<file path="config.mk">
export PLATFORM = asap7
export DESIGN_NAME = scan_decoder
export DESIGN_NICKNAME = d
export VERILOG_FILES = /design/src/rtl/scan_decoder.sv
export SDC_FILE = /design/constraint.sdc
export NUM_CORES = 1
export LEC_CHECK = 0
export BUFFER_PORTS_ARGS = -buffer_cell BUFx2_ASAP7_75t_R
export CAP_MARGIN = 20
export CORE_MARGIN = 2
export CORE_UTILIZATION = 50
export CORNER = WC
export DETAILED_ROUTE_END_ITERATION = 8
export PLACE_DENSITY = 0.75
export SETUP_SLACK_MARGIN = 5.0
export SKIP_CTS_REPAIR_TIMING = 1
export SLEW_MARGIN = 10
export SYNTH_ARGS = -nofsm -noshare
export SYNTH_HDL_FRONTEND = slang
export SYNTH_SLANG_ARGS = --single-unit
</file>
<file path="constraint.sdc">
# times in ps, capacitances in fF
create_clock -name clk -period 475 [get_ports clk]
set_input_delay 23.75 -clock clk [delete_from_list [all_inputs] [get_ports clk]]
set_output_delay 23.75 -clock clk [all_outputs]
set_load 5 [all_outputs]
</file>
<file path="src/rtl/scan_decoder.sv">
// Registered N-to-2^N line decoder with a built-in scan/sweep sequencer and per-line dwell.
// Latency: cur_sel updates on the edge after its cause; y follows cur_sel one edge later.
// Backpressure: none; the 138-style enable freezes the sequencer and blanks y instead.
module scan_decoder #(
    parameter int SEL_W      = 3,
    parameter int DWELL_W    = 16,
    parameter int ACTIVE_LOW = 1
) (
    input  logic                    clk,
    input  logic                    rst_n,
    input  logic                    g1,
    input  logic                    g2a_n,
    input  logic                    g2b_n,
    input  logic [1:0]              mode,
    input  logic [SEL_W-1:0]        sel,
    input  logic [DWELL_W-1:0]      dwell,
    input  logic                    start,
    output logic [(1<<SEL_W)-1:0]   y,
    output logic [SEL_W-1:0]        cur_sel,
    output logic                    busy,
    output logic                    sweep_done
);
    localparam int NOUT = 1 << SEL_W;
    localparam logic [NOUT-1:0] Y_OFF = (ACTIVE_LOW != 0) ? {NOUT{1'b1}} : {NOUT{1'b0}};

    localparam logic [1:0] M_DIRECT = 2'b00;
    localparam logic [1:0] M_SCAN   = 2'b01;
    localparam logic [1:0] M_SWEEP  = 2'b10;

    typedef enum logic [1:0] {IDLE, SCAN, SWEEP, DONE} state_t;

    state_t              state;
    logic [1:0]          mode_q;
    logic [DWELL_W-1:0]  dcnt;
    logic [DWELL_W-1:0]  dwell_q;
    logic                en;
    logic                line_end;
    logic                last_line;
    logic                show;
    logic [NOUT-1:0]     y_nxt;

    function automatic logic [NOUT-1:0] decode(input logic [SEL_W-1:0] s);
        logic [NOUT-1:0] oh;
        oh    = '0;
        oh[s] = 1'b1;
        return (ACTIVE_LOW != 0) ? ~oh : oh;
    endfunction

    // dwell_q holds the dwell in force for the current line, so a mid-line
    // change to the dwell input only affects the following line.
    always_comb begin
        en        = g1 & ~g2a_n & ~g2b_n;
        line_end  = (dcnt == dwell_q);
        last_line = &cur_sel;
        show      = en && !(mode_q == M_SWEEP && state != SWEEP);
        y_nxt     = show ? decode(cur_sel) : Y_OFF;
    end

    always_ff @(posedge clk or negedge rst_n) begin
        if (!rst_n) begin
            state      <= IDLE;
            mode_q     <= M_DIRECT;
            dcnt       <= '0;
            dwell_q    <= '0;
            cur_sel    <= '0;
            busy       <= 1'b0;
            sweep_done <= 1'b0;
            y          <= Y_OFF;
        end else begin
            mode_q <= mode;
            y      <= y_nxt;
            if (mode != mode_q) begin
                state      <= IDLE;
                cur_sel    <= '0;
                dcnt       <= '0;
                dwell_q    <= dwell;
                busy       <= 1'b0;
                sweep_done <= 1'b0;
            end else if (en) begin
                sweep_done <= 1'b0;
                case (mode_q)
                    M_DIRECT: begin
                        state   <= IDLE;
                        cur_sel <= sel;
                    end
                    M_SCAN: begin
                        state <= SCAN;
                        if (line_end) begin
                            dcnt    <= '0;
                            dwell_q <= dwell;
                            cur_sel <= cur_sel + SEL_W'(1);
                        end else begin
                            dcnt <= dcnt + DWELL_W'(1);
                        end
                    end
                    M_SWEEP: begin
                        case (state)
                            SWEEP: begin
                                if (line_end) begin
                                    dcnt    <= '0;
                                    dwell_q <= dwell;
                                    if (last_line) begin
                                        state      <= DONE;
                                        busy       <= 1'b0;
                                        sweep_done <= 1'b1;
                                        cur_sel    <= '0;
                                    end else begin
                                        cur_sel <= cur_sel + SEL_W'(1);
                                    end
                                end else begin
                                    dcnt <= dcnt + DWELL_W'(1);
                                end
                            end
                            DONE: state <= IDLE;
                            default: begin
                                if (start) begin
                                    state   <= SWEEP;
                                    busy    <= 1'b1;
                                    cur_sel <= '0;
                                    dcnt    <= '0;
                                    dwell_q <= dwell;
                                end
                            end
                        endcase
                    end
                    default: ;  // hold: park on the current line
                endcase
            end
        end
    end
endmodule

</file>
==> results by group, run 1 <==
Outcome
  – Violated checks: setup timing
  – Outcome: finished, violations left

Route
  – DRT Wirelength: 838 um
  – Via count: 3012
  – DR iter-0 viols: 73
  – Residual DRC count: 0
  – Average wire per standard cell: 1.69 um
  – Post-route ant nets: 0
  – Vias per cell: 6.06
  – DRT Pass-1 Iters: 3

STA
  – Final worst-path setup slack: -7.29 ps
  – Final hold vios: 0
  – Fmax: 2070 MHz
  – RSZ-0062 raised after global routing: yes
  – Final Max Tran Viols: 0
  – Tcrit/Tclk final: 102%
  – Count of final setup violators: 20
  – Final Critical Period: ~480 ps
  – Clock Skews: 10.3 ps
  – Slew headroom: 61.2%
  – Worst-Margin Slew: about 120 ps

Layout
  – Finished Core Util: ~70%
  – Share of layout cells above drive strength 1: 49.4%
  – Most frequent cells in the layout: BUFx2 (125), DFFASRHQNx1 (49), TIEHIx1 (49), NAND2x1 (27), INVx1 (21)
  – Area Overhead vs Synth: 36.3%
  – Final instance area: 54.1 um2
  – Final Net Count: 459
  – Commonest non-fill, non-tap cell in the layout: BUFx2
  – Inserted Diodes: 0

Floorplan
  – DIE HEIGHT: 12.9 um
  – I/O pin count: 40
  – Die area: 167 um2
  – Chip Width: 12.9 um
  – Starting Density: around 52%
  – Core ar.: between 70 and 80 um2
  – # rows: 32

Yosys
  – Simple-gate share of the synthesized area: 23.5%
  – Distinct cells, synth: 43
  – Post-synthesis xor/xnor area fraction: 9.48%
  – Synth async-reset ratio: 100%
  – Mapped Avg Cell Area: ~0.16 um2
  – Cell area after synthesis: about 40 um2
  – Compound-Gate Fraction of Synth Area: 14.0%
  – Mapped Cells: ~250
  – Main synth FF type: DFFASRHQNx1
  – Ys Warns: 1
  – Post-synthesis sequential area ratio: 46.8%
  – Adder-cell share of the synthesized area: 0%
  – #FFs+latches synth: 49
  – Main combinational cell family by area after synthesis: simple AND/OR/NAND/NOR gates

Clocking
  – # clock sinks: 49
  – Worst-path clk slew: 68 ps
  – CTS tree: built
  – Maximum buffer depth of the clock tree: 2
  – Worst skew pair latency: 88 ps
  – # H-tree levels: 2
  – CTS Buf Count: 5
  – Clk root buf: BUFx2

Place
  – Post-DP HPWL: 557 um
  – Area post-placement: 47.7 um2
  – PortBufs: 39
  – Final GP Congestion: 0.540

Global routing
  – Gr ovfl total: 0
  – Global-route wire length before repair: ~1.2 mm
  – Largest net degree at the start of global routing: about 50
  – Vias in the first global route: 2474
  – GRT Resource Usage Total: 5.28%

Critical path
  – Crit path from: mode_q[0]
  – Worst r2r src: mode_q[0]
  – Worst path arrival time: between 500 and 600 ps
  – Setup crit end: dcnt[14]
  – Reg2Reg Depth: 8
  – Crit. End Element: flip-flop
  – Worst-path maximum fanout: 6
  – Setup CP Type: reg2reg
  – Worst Path Required: 536 ps
  – Reg2reg setup slack: -7 ps
  – RR Endpoint: dcnt[14]
  – Startpoint types: flip-flop

Power
  – Pwr dens: 4090 nW/um2
  – Cell leakage power: 557 nW
  – Maximum VDD drop: 1.32 mV

Job
  – Max-Cap Viols: 0

Hold path
  – Hold Crit Class: in2async
-- cell type report --
class	instances	area, um2
fillers	353	22.4
multi-input cells	168	19.4
clock buffers	7	0.612
flip-flops and latches	49	18.6
well taps	64	1.87
inverters	24	1.11
tie cells	49	2.14
repair buffers	135	10.2
clock inverters	1	0.0729
-- worst min path at each step --
stage / end / slack (ps) / start
finish: y[7] / 3 / rst_n
global route: y[7] / 0.2 / rst_n
CTS: mode_q[1] / -66 / mode[1]
detailed placement: mode_q[1] / 42 / mode[1]
global placement: mode_q[1] / 41 / mode[1]
floorplan: y[0] / -19 / rst_n
-- per-layer routing --
layer,vias to the layer above,wire length [um],track usage (%),share of wire (%)
M2,1642,296,11.5,35
M1,1157,-,-,-
M3,192,426,10.7,51
M6,0,0,0,0
M7,-,0,0,0
M5,0,22,1.54,2.6
M4,21,93,1.94,11
-- critical path, cell delays in order, from the launching register on --
cell         delay (ps)
DFFASRHQNx1         134
BUFx3                47
XOR2x2               44
NAND2x2              29
OAI21x1              37
OR3x2                73
BUFx3                35
OAI21x1              16
OA211x2              40
-- per-stage QoR --
stage          power, mW  setup TNS, ps  cells  worst slack (ps)  hold slack [ps]
2_1_floorplan      0.151              0    297              6.92            -19.1
3_3_place_gp       0.162              0    421              2.54             41.2
3_5_place_dp       0.163          -5.26    421             -4.17             41.5
4_1_cts            0.207           -257    429             -15.0            -66.1
5_1_grt            0.229           -416    497             -20.6            0.168
6_report           0.221          -81.4    497             -7.29             2.61
-- where the power goes --
part           switching (mW)  internal (mW)  total [mW]
logic                  0.0373         0.0430      0.0807
registers             0.00905         0.0848      0.0940
clock network          0.0303         0.0164      0.0467
total                  0.0767          0.144       0.221
-- cells in the mapped netlist, types with 2 or more instances --
library cell | instances | area [um2]
OR4x1 | 5 | 0.510
AO21x1 | 2 | 0.175
BUFx2 | 3 | 0.219
AO32x1 | 3 | 0.350
DFFASRHQNx1 | 49 | 18.6
INVx2 | 2 | 0.117
AND5x2 | 2 | 0.583
AND3x1 | 10 | 0.875
BUFx6f | 2 | 0.292
NOR3x1 | 2 | 0.321
OR3x1 | 17 | 1.49
AND4x1 | 3 | 0.306
OR3x2 | 3 | 0.306
BUFx3 | 5 | 0.437
XNOR2x1 | 2 | 0.350
OR5x1 | 2 | 0.233
NAND2x1 | 27 | 2.36
NOR2x1 | 3 | 0.262
OA21x2 | 18 | 1.84
AND2x2 | 5 | 0.437
XOR2x2 | 4 | 0.642
INVx1 | 21 | 0.919
OAI21x1 | 13 | 1.52
OR4x2 | 2 | 0.233
OR2x2 | 4 | 0.350
XOR2x1 | 3 | 0.525
XNOR2x2 | 14 | 2.25
AOI21x1 | 4 | 0.467
OA211x2 | 5 | 0.583
-- flip-flops by register name, summed over array words and instances (netlist names) --
name / cells
busy: 1
cur_sel: 3
dcnt: 16
dwell_q: 16
mode_q: 2
state: 2
sweep_done: 1
y: 8
-- logic make-up (layout without fill, tap and decap cells) --
kind of cell / Yosys count / in the layout
and+or+nand+nor: 91 / 95
AOI/OAI and AO/OA: 49 / 50
DFF: 49 / 49
buffers and inverters: 36 / 167
xor gates and xnor gates: 23 / 23
other: 1 / 49
Note: power is estimated with default switching activity, not from simulation.
==> inputs of run 2 (changes only) <==
--- a/config.mk
+++ b/config.mk
@@ -12,6 +12,7 @@
 export CORNER = WC
 export DETAILED_ROUTE_END_ITERATION = 8
 export PLACE_DENSITY = 0.75
+export RECOVER_POWER = 50
 export SETUP_SLACK_MARGIN = 5.0
 export SKIP_CTS_REPAIR_TIMING = 1
 export SLEW_MARGIN = 10
==> run 2 against run 1 <==
Against the previous run:
- the flow still finishes with violations (setup timing)
- setup slack hardly changed
- routed wire length stayed put
- clock power about the same
- final cell count did not move
- non-clock buffer count did not move
- via count about the same
- total power barely moved
- combinational power is essentially flat
- critical endpoint unchanged
- highest routed layer unchanged
==> results by group, run 2 (same netlist as run 1, synthesis figures left out) <==
Outcome
  – Outcome: finished, violations left
  – Violated checks: setup timing

Power
  – Final Total Pwr: ~220 uW
  – Maximum VDD drop: 1.32 mV
  – Pwr dens: 4090 nW/um2
  – Cell leakage power: 556 nW

STA
  – Fmax: 2070 MHz
  – Slew headroom: 45.2%
  – Clock Skews: around 10 ps
  – Count of final setup violators: 20
  – Final hold vios: 0
  – Tcrit/Tclk final: 102%
  – RSZ-0062 raised after global routing: yes
  – Final Critical Period: 482 ps
  – Worst-Margin Slew: 176 ps
  – Final Max Tran Viols: 0
  – Sum of negative setup slack: -80.6 ps
  – Worst hold margin: about 2.4 ps
  – Final worst-path setup slack: -7.24 ps

Critical path
  – Worst Path Required: 536 ps
  – Critical-path top delay cell: DFFASRHQNx1
  – Crit path cell chain: BUFx3 > XOR2x2 > NAND2x2 > OAI21x1 > OR3x2 > BUFx3 > OAI21x1 > OA211x2
  – Crit. End Element: flip-flop
  – Worst path arrival time: 543 ps
  – Worst path max stage delay: 133 ps
  – Worst-path maximum fanout: 6
  – Setup CP Type: reg2reg
  – Startpoint types: flip-flop

Route
  – Wl on M2: between 200 and 300 um
  – Vias per cell: 6.06
  – Post-route ant nets: 0
  – Routed wl M4: 95 um
  – WL M3: approximately 430 um
  – DR iter-0 viols: 73
  – Residual DRC count: 0
  – Top Metal Used: M5
  – DRT Pass-1 Iters: 3
  – DRT Wirelength: 838 um
  – Via count: 3013
  – Average wire per standard cell: between 1.5 and 2 um

Layout
  – Share of layout cells above drive strength 1: between 40% and 50%
  – Commonest non-fill, non-tap cell in the layout: BUFx2
  – Inserted Diodes: 0
  – Largest registers: dcnt x16, dwell_q x16, y x8
  – Most frequent cells in the layout: BUFx2 (126), DFFASRHQNx1 (49), TIEHIx1 (49), NAND2x1 (27), INVx1 (21)
  – Area Overhead vs Synth: 36.2%
  – Finished Core Util: 70.7%
  – Final Net Count: 459

Floorplan
  – Core ar.: between 70 and 80 um2
  – I/O pin count: 40
  – Starting Density: between 50% and 60%
  – # rows: 32
  – Chip Width: 12.9 um
  – DIE HEIGHT: roughly 13 um
  – Die area: 167 um2

Global routing
  – Largest net degree at the start of global routing: 49
  – Global-route wire length before repair: between 1 and 1.5 mm
  – Vias in the first global route: 2474
  – GRT Resource Usage Total: 5.28%
  – Gr ovfl total: 0

Clocking
  – CTS tree: built
  – Clk root buf: BUFx2
  – Worst skew pair latency: 88 ps
  – # clock sinks: 49
  – # H-tree levels: 2
  – Maximum buffer depth of the clock tree: 2
  – CTS Buf Count: 5
  – Worst-path clk slew: 68 ps

Hold path
  – Hold Crit Class: in2async

Place
  – PortBufs: 39
  – Final GP Congestion: 0.540
  – Post-DP HPWL: roughly 560 um

Job
  – Max-Cap Viols: 0
-- run 2: changes by cell type in the layout (fill, tap and decap cells not counted) --
| cell | delta |
|---|---|
| BUFx2 | +1 |
| BUFx3 | -1 |
-- run 2: per-layer routing --
| layer | vias to the layer above | global-route usage [%] |
|---|---|---|
| M1 | 1157 | - |
| M2 | 1637 | 11.5 |
| M3 | 198 | 10.7 |
| M4 | 21 | 1.94 |
| M5 | 0 | 1.54 |
| M6 | 0 | 0 |
| M7 | - | 0 |
-- run 2: critical path, delay by kind of cell, from the launching register on --
family	cells	cell delay, ps
buffers and inverters	2	82
xor gates and xnor gates	1	44
AOI/OAI and AO/OA	3	92
DFF	1	133
and+or+nand+nor	2	102
-- run 2: final timing paths --
| kind | from | end | slack [ps] | cells after the start |
|---|---|---|---|---|
| worst max-delay path | mode_q[0] | dcnt[14] | -7 | 8 |
| worst min-delay path | rst_n | y[7] | 2 | 4 |
| worst max register to register | mode_q[0] | dcnt[14] | -7 | 8 |
| worst min register to register | sweep_done | sweep_done | 99 | 2 |
| max in group asynchronous | rst_n | dwell_q[4] | 324 | 5 |
| min in group clk | sel[2] | cur_sel[2] | 7 | 5 |
-- run 2: layout make-up --
| cell class | count | area [um2] |
|---|---|---|
| tap | 64 | 1.87 |
| tie | 49 | 2.14 |
| fill | 352 | 22.5 |
| sequential | 49 | 18.6 |
| multi-input combinational | 168 | 19.4 |
| clock buffer | 7 | 0.612 |
| clock inverter | 1 | 0.0729 |
| inverter | 24 | 1.11 |
| timing repair buffer | 135 | 10.2 |
-- run 2: power by group --
| group | total (mW) | switching (mW) | leakage, nW | internal [mW] |
|---|---|---|---|---|
| logic | 0.0807 | 0.0373 | 431 | 0.0429 |
| clock network | 0.0467 | 0.0303 | 10.0 | 0.0164 |
| registers | 0.0940 | 0.00905 | 115 | 0.0848 |
-- run 2: stage by stage --
step / cell area (um2) / instances / worst slack [ps]
floorplan: 41.8 / 297 / 6.92
global placement: 47.7 / 421 / 2.54
detailed placement: 47.7 / 421 / -4.17
CTS: 48.4 / 429 / -15.0
global route: 54.1 / 497 / -20.6
finish: 54.1 / 497 / -7.24
==> inputs of run 3 (changes only) <==
--- a/config.mk
+++ b/config.mk
@@ -7,11 +7,13 @@
 export LEC_CHECK = 0
 export BUFFER_PORTS_ARGS = -buffer_cell BUFx2_ASAP7_75t_R
 export CAP_MARGIN = 20
+export CELL_PAD_IN_SITES_DETAIL_PLACEMENT = 0
+export CELL_PAD_IN_SITES_GLOBAL_PLACEMENT = 1
 export CORE_MARGIN = 2
-export CORE_UTILIZATION = 50
+export CORE_UTILIZATION = 43
 export CORNER = WC
 export DETAILED_ROUTE_END_ITERATION = 8
-export PLACE_DENSITY = 0.75
+export PLACE_DENSITY = 0.78
 export RECOVER_POWER = 50
 export SETUP_SLACK_MARGIN = 5.0
 export SKIP_CTS_REPAIR_TIMING = 1
==> run 3 against run 2 <==
Against the previous run:
- the flow still finishes with violations (setup timing)
- core utilization is 7.5 points lower
- register-to-register slack worse by 12 ps
- sequential share of layout area is 0.63 points lower
- flip-flop and latch count stayed put
- non-clock buffer count is 11 higher
- total power is 1.7% higher
- critical path depth is 1 higher
- final area is 1.9% higher
- critical path type unchanged
- highest routed layer unchanged
==> results by group, run 3 (same netlist as run 1, synthesis figures left out) <==
Layout
  – Final Net Count: 470
  – Area Overhead vs Synth: 38.8%
  – Commonest non-fill, non-tap cell in the layout: BUFx2
  – Finished Core Util: a little over three fifths
  – Largest registers: dcnt x16, dwell_q x16, y x8
  – Most frequent cells in the layout: BUFx2 (142), DFFASRHQNx1 (49), TIEHIx1 (49), NAND2x1 (27), INVx1 (21)
  – Share of layout cells above drive strength 1: 50.9%
  – Inserted Diodes: 0

Floorplan
  – # rows: 34
  – Starting Density: 45.5%
  – Core ar.: 87.2 um2
  – I/O pin count: 40
  – Die area: approximately 190 um2
  – Chip Width: about 14 um
  – DIE HEIGHT: ~14 um

Route
  – Residual DRC count: 0
  – DRT Wirelength: 864 um
  – Post-route ant nets: 0
  – Vias per cell: about 5.9
  – Via count: 3031
  – DR iter-0 viols: 48
  – DRT Pass-1 Iters: 3
  – Average wire per standard cell: approximately 1.7 um

STA
  – Final Max Tran Viols: 0
  – Sum of negative setup slack: -290 ps
  – RSZ-0062 raised after global routing: yes
  – Fmax: 2020 MHz
  – Final worst-path setup slack: -19.4 ps
  – Slew headroom: around a third
  – Count of final setup violators: 32
  – Final Critical Period: 494 ps
  – Final hold vios: 0
  – Tcrit/Tclk final: 104%
  – Clock Skews: between 10 and 15 ps
  – Worst-Margin Slew: around 210 ps

Global routing
  – Vias in the first global route: 2442
  – Gr ovfl total: 0
  – Global-route wire length before repair: 1.17 mm
  – GRT Resource Usage Total: 4.83%
  – Largest net degree at the start of global routing: 49

Critical path
  – Crit. End Element: flip-flop
  – Reg2Reg Depth: 9
  – Worst Path Required: 543 ps
  – Setup CP Type: reg2reg
  – Startpoint types: flip-flop
  – Worst-path maximum fanout: 6
  – Worst path arrival time: between 500 and 600 ps
  – Reg2reg setup slack: -19 ps

Power
  – Cell leakage power: 558 nW
  – Maximum VDD drop: 1.78 mV
  – Final Total Pwr: about 230 uW
  – Pwr dens: ~4100 nW/um2

Hold path
  – Hold path depth: 5
  – Hold Crit Class: in2reg

Clocking
  – Maximum buffer depth of the clock tree: 2
  – # clock sinks: 49
  – CTS Buf Count: 5
  – CTS tree: built
  – Clk root buf: BUFx2
  – Worst-path clk slew: 78 ps
  – # H-tree levels: 2
  – Worst skew pair latency: 91 ps

Outcome
  – Violated checks: setup timing
  – Outcome: finished, violations left

Place
  – Final GP Congestion: 0.521
  – PortBufs: 39
  – Post-DP HPWL: 569 um

Job
  – Max-Cap Viols: 0
[run 3: layout make-up]
cell class,instances,area [um2]
inverter,24,1.11
sequential,49,18.6
timing repair buffer,146,10.9
tie,49,2.14
multi-input combinational,168,19.5
clock inverter,3,0.510
clock buffer,5,0.365
fill,465,32.2
tap,68,1.98
[run 3: worst paths after layout]
check | from | to
max in group asynchronous | rst_n | y[2]
worst min register to register | sweep_done | sweep_done
worst max-delay path | mode_q[0] | dcnt[2]
worst min-delay path | sel[0] | cur_sel[0]
min in group asynchronous | rst_n | state[1]
worst max register to register | mode_q[0] | dcnt[2]
[run 3: per-layer routing]
| layer | wire (um) | up-vias | global-route usage (%) |
|---|---|---|---|
| M1 | - | 1177 | - |
| M5 | 26 | 0 | 1.42 |
| M2 | 328 | 1691 | 10.7 |
| M3 | 448 | 139 | 9.74 |
| M7 | 0 | - | 0 |
| M4 | 61 | 24 | 1.61 |
| M6 | 0 | 0 | 0 |
[run 3: power by group]
part / leakage, nW / internal [mW] / switching [mW]
Sequential: 115 / 0.0849 / 0.00794
Clock: 9.79 / 0.0123 / 0.0345
Combinational: 433 / 0.0456 / 0.0393
[run 3: metrics by stage]
| stage | instances | setup slack (ps) | hold WS, ps | instance area, um2 |
|---|---|---|---|---|
| after detailed placement | 430 | -4.34 | 41.2 | 48.1 |
| after global routing | 512 | -28.7 | 0.748 | 55.1 |
| after CTS | 438 | -17.4 | -69.8 | 49.0 |
| after floorplan | 297 | 6.92 | -19.1 | 41.8 |
| after global placement | 430 | 2.71 | 40.5 | 48.1 |
| final | 512 | -19.4 | 6.07 | 55.1 |
[run 3: worst max-delay path, cell delays in order (launching register included)]
cell,delay [ps]
DFFASRHQNx1,118
BUFx3,41
INVx3,12
OR4x2,69
OA211x2,62
OAI21x1,30
BUFx3,42
OR3x2,32
XOR2x1,32
AND2x2,31
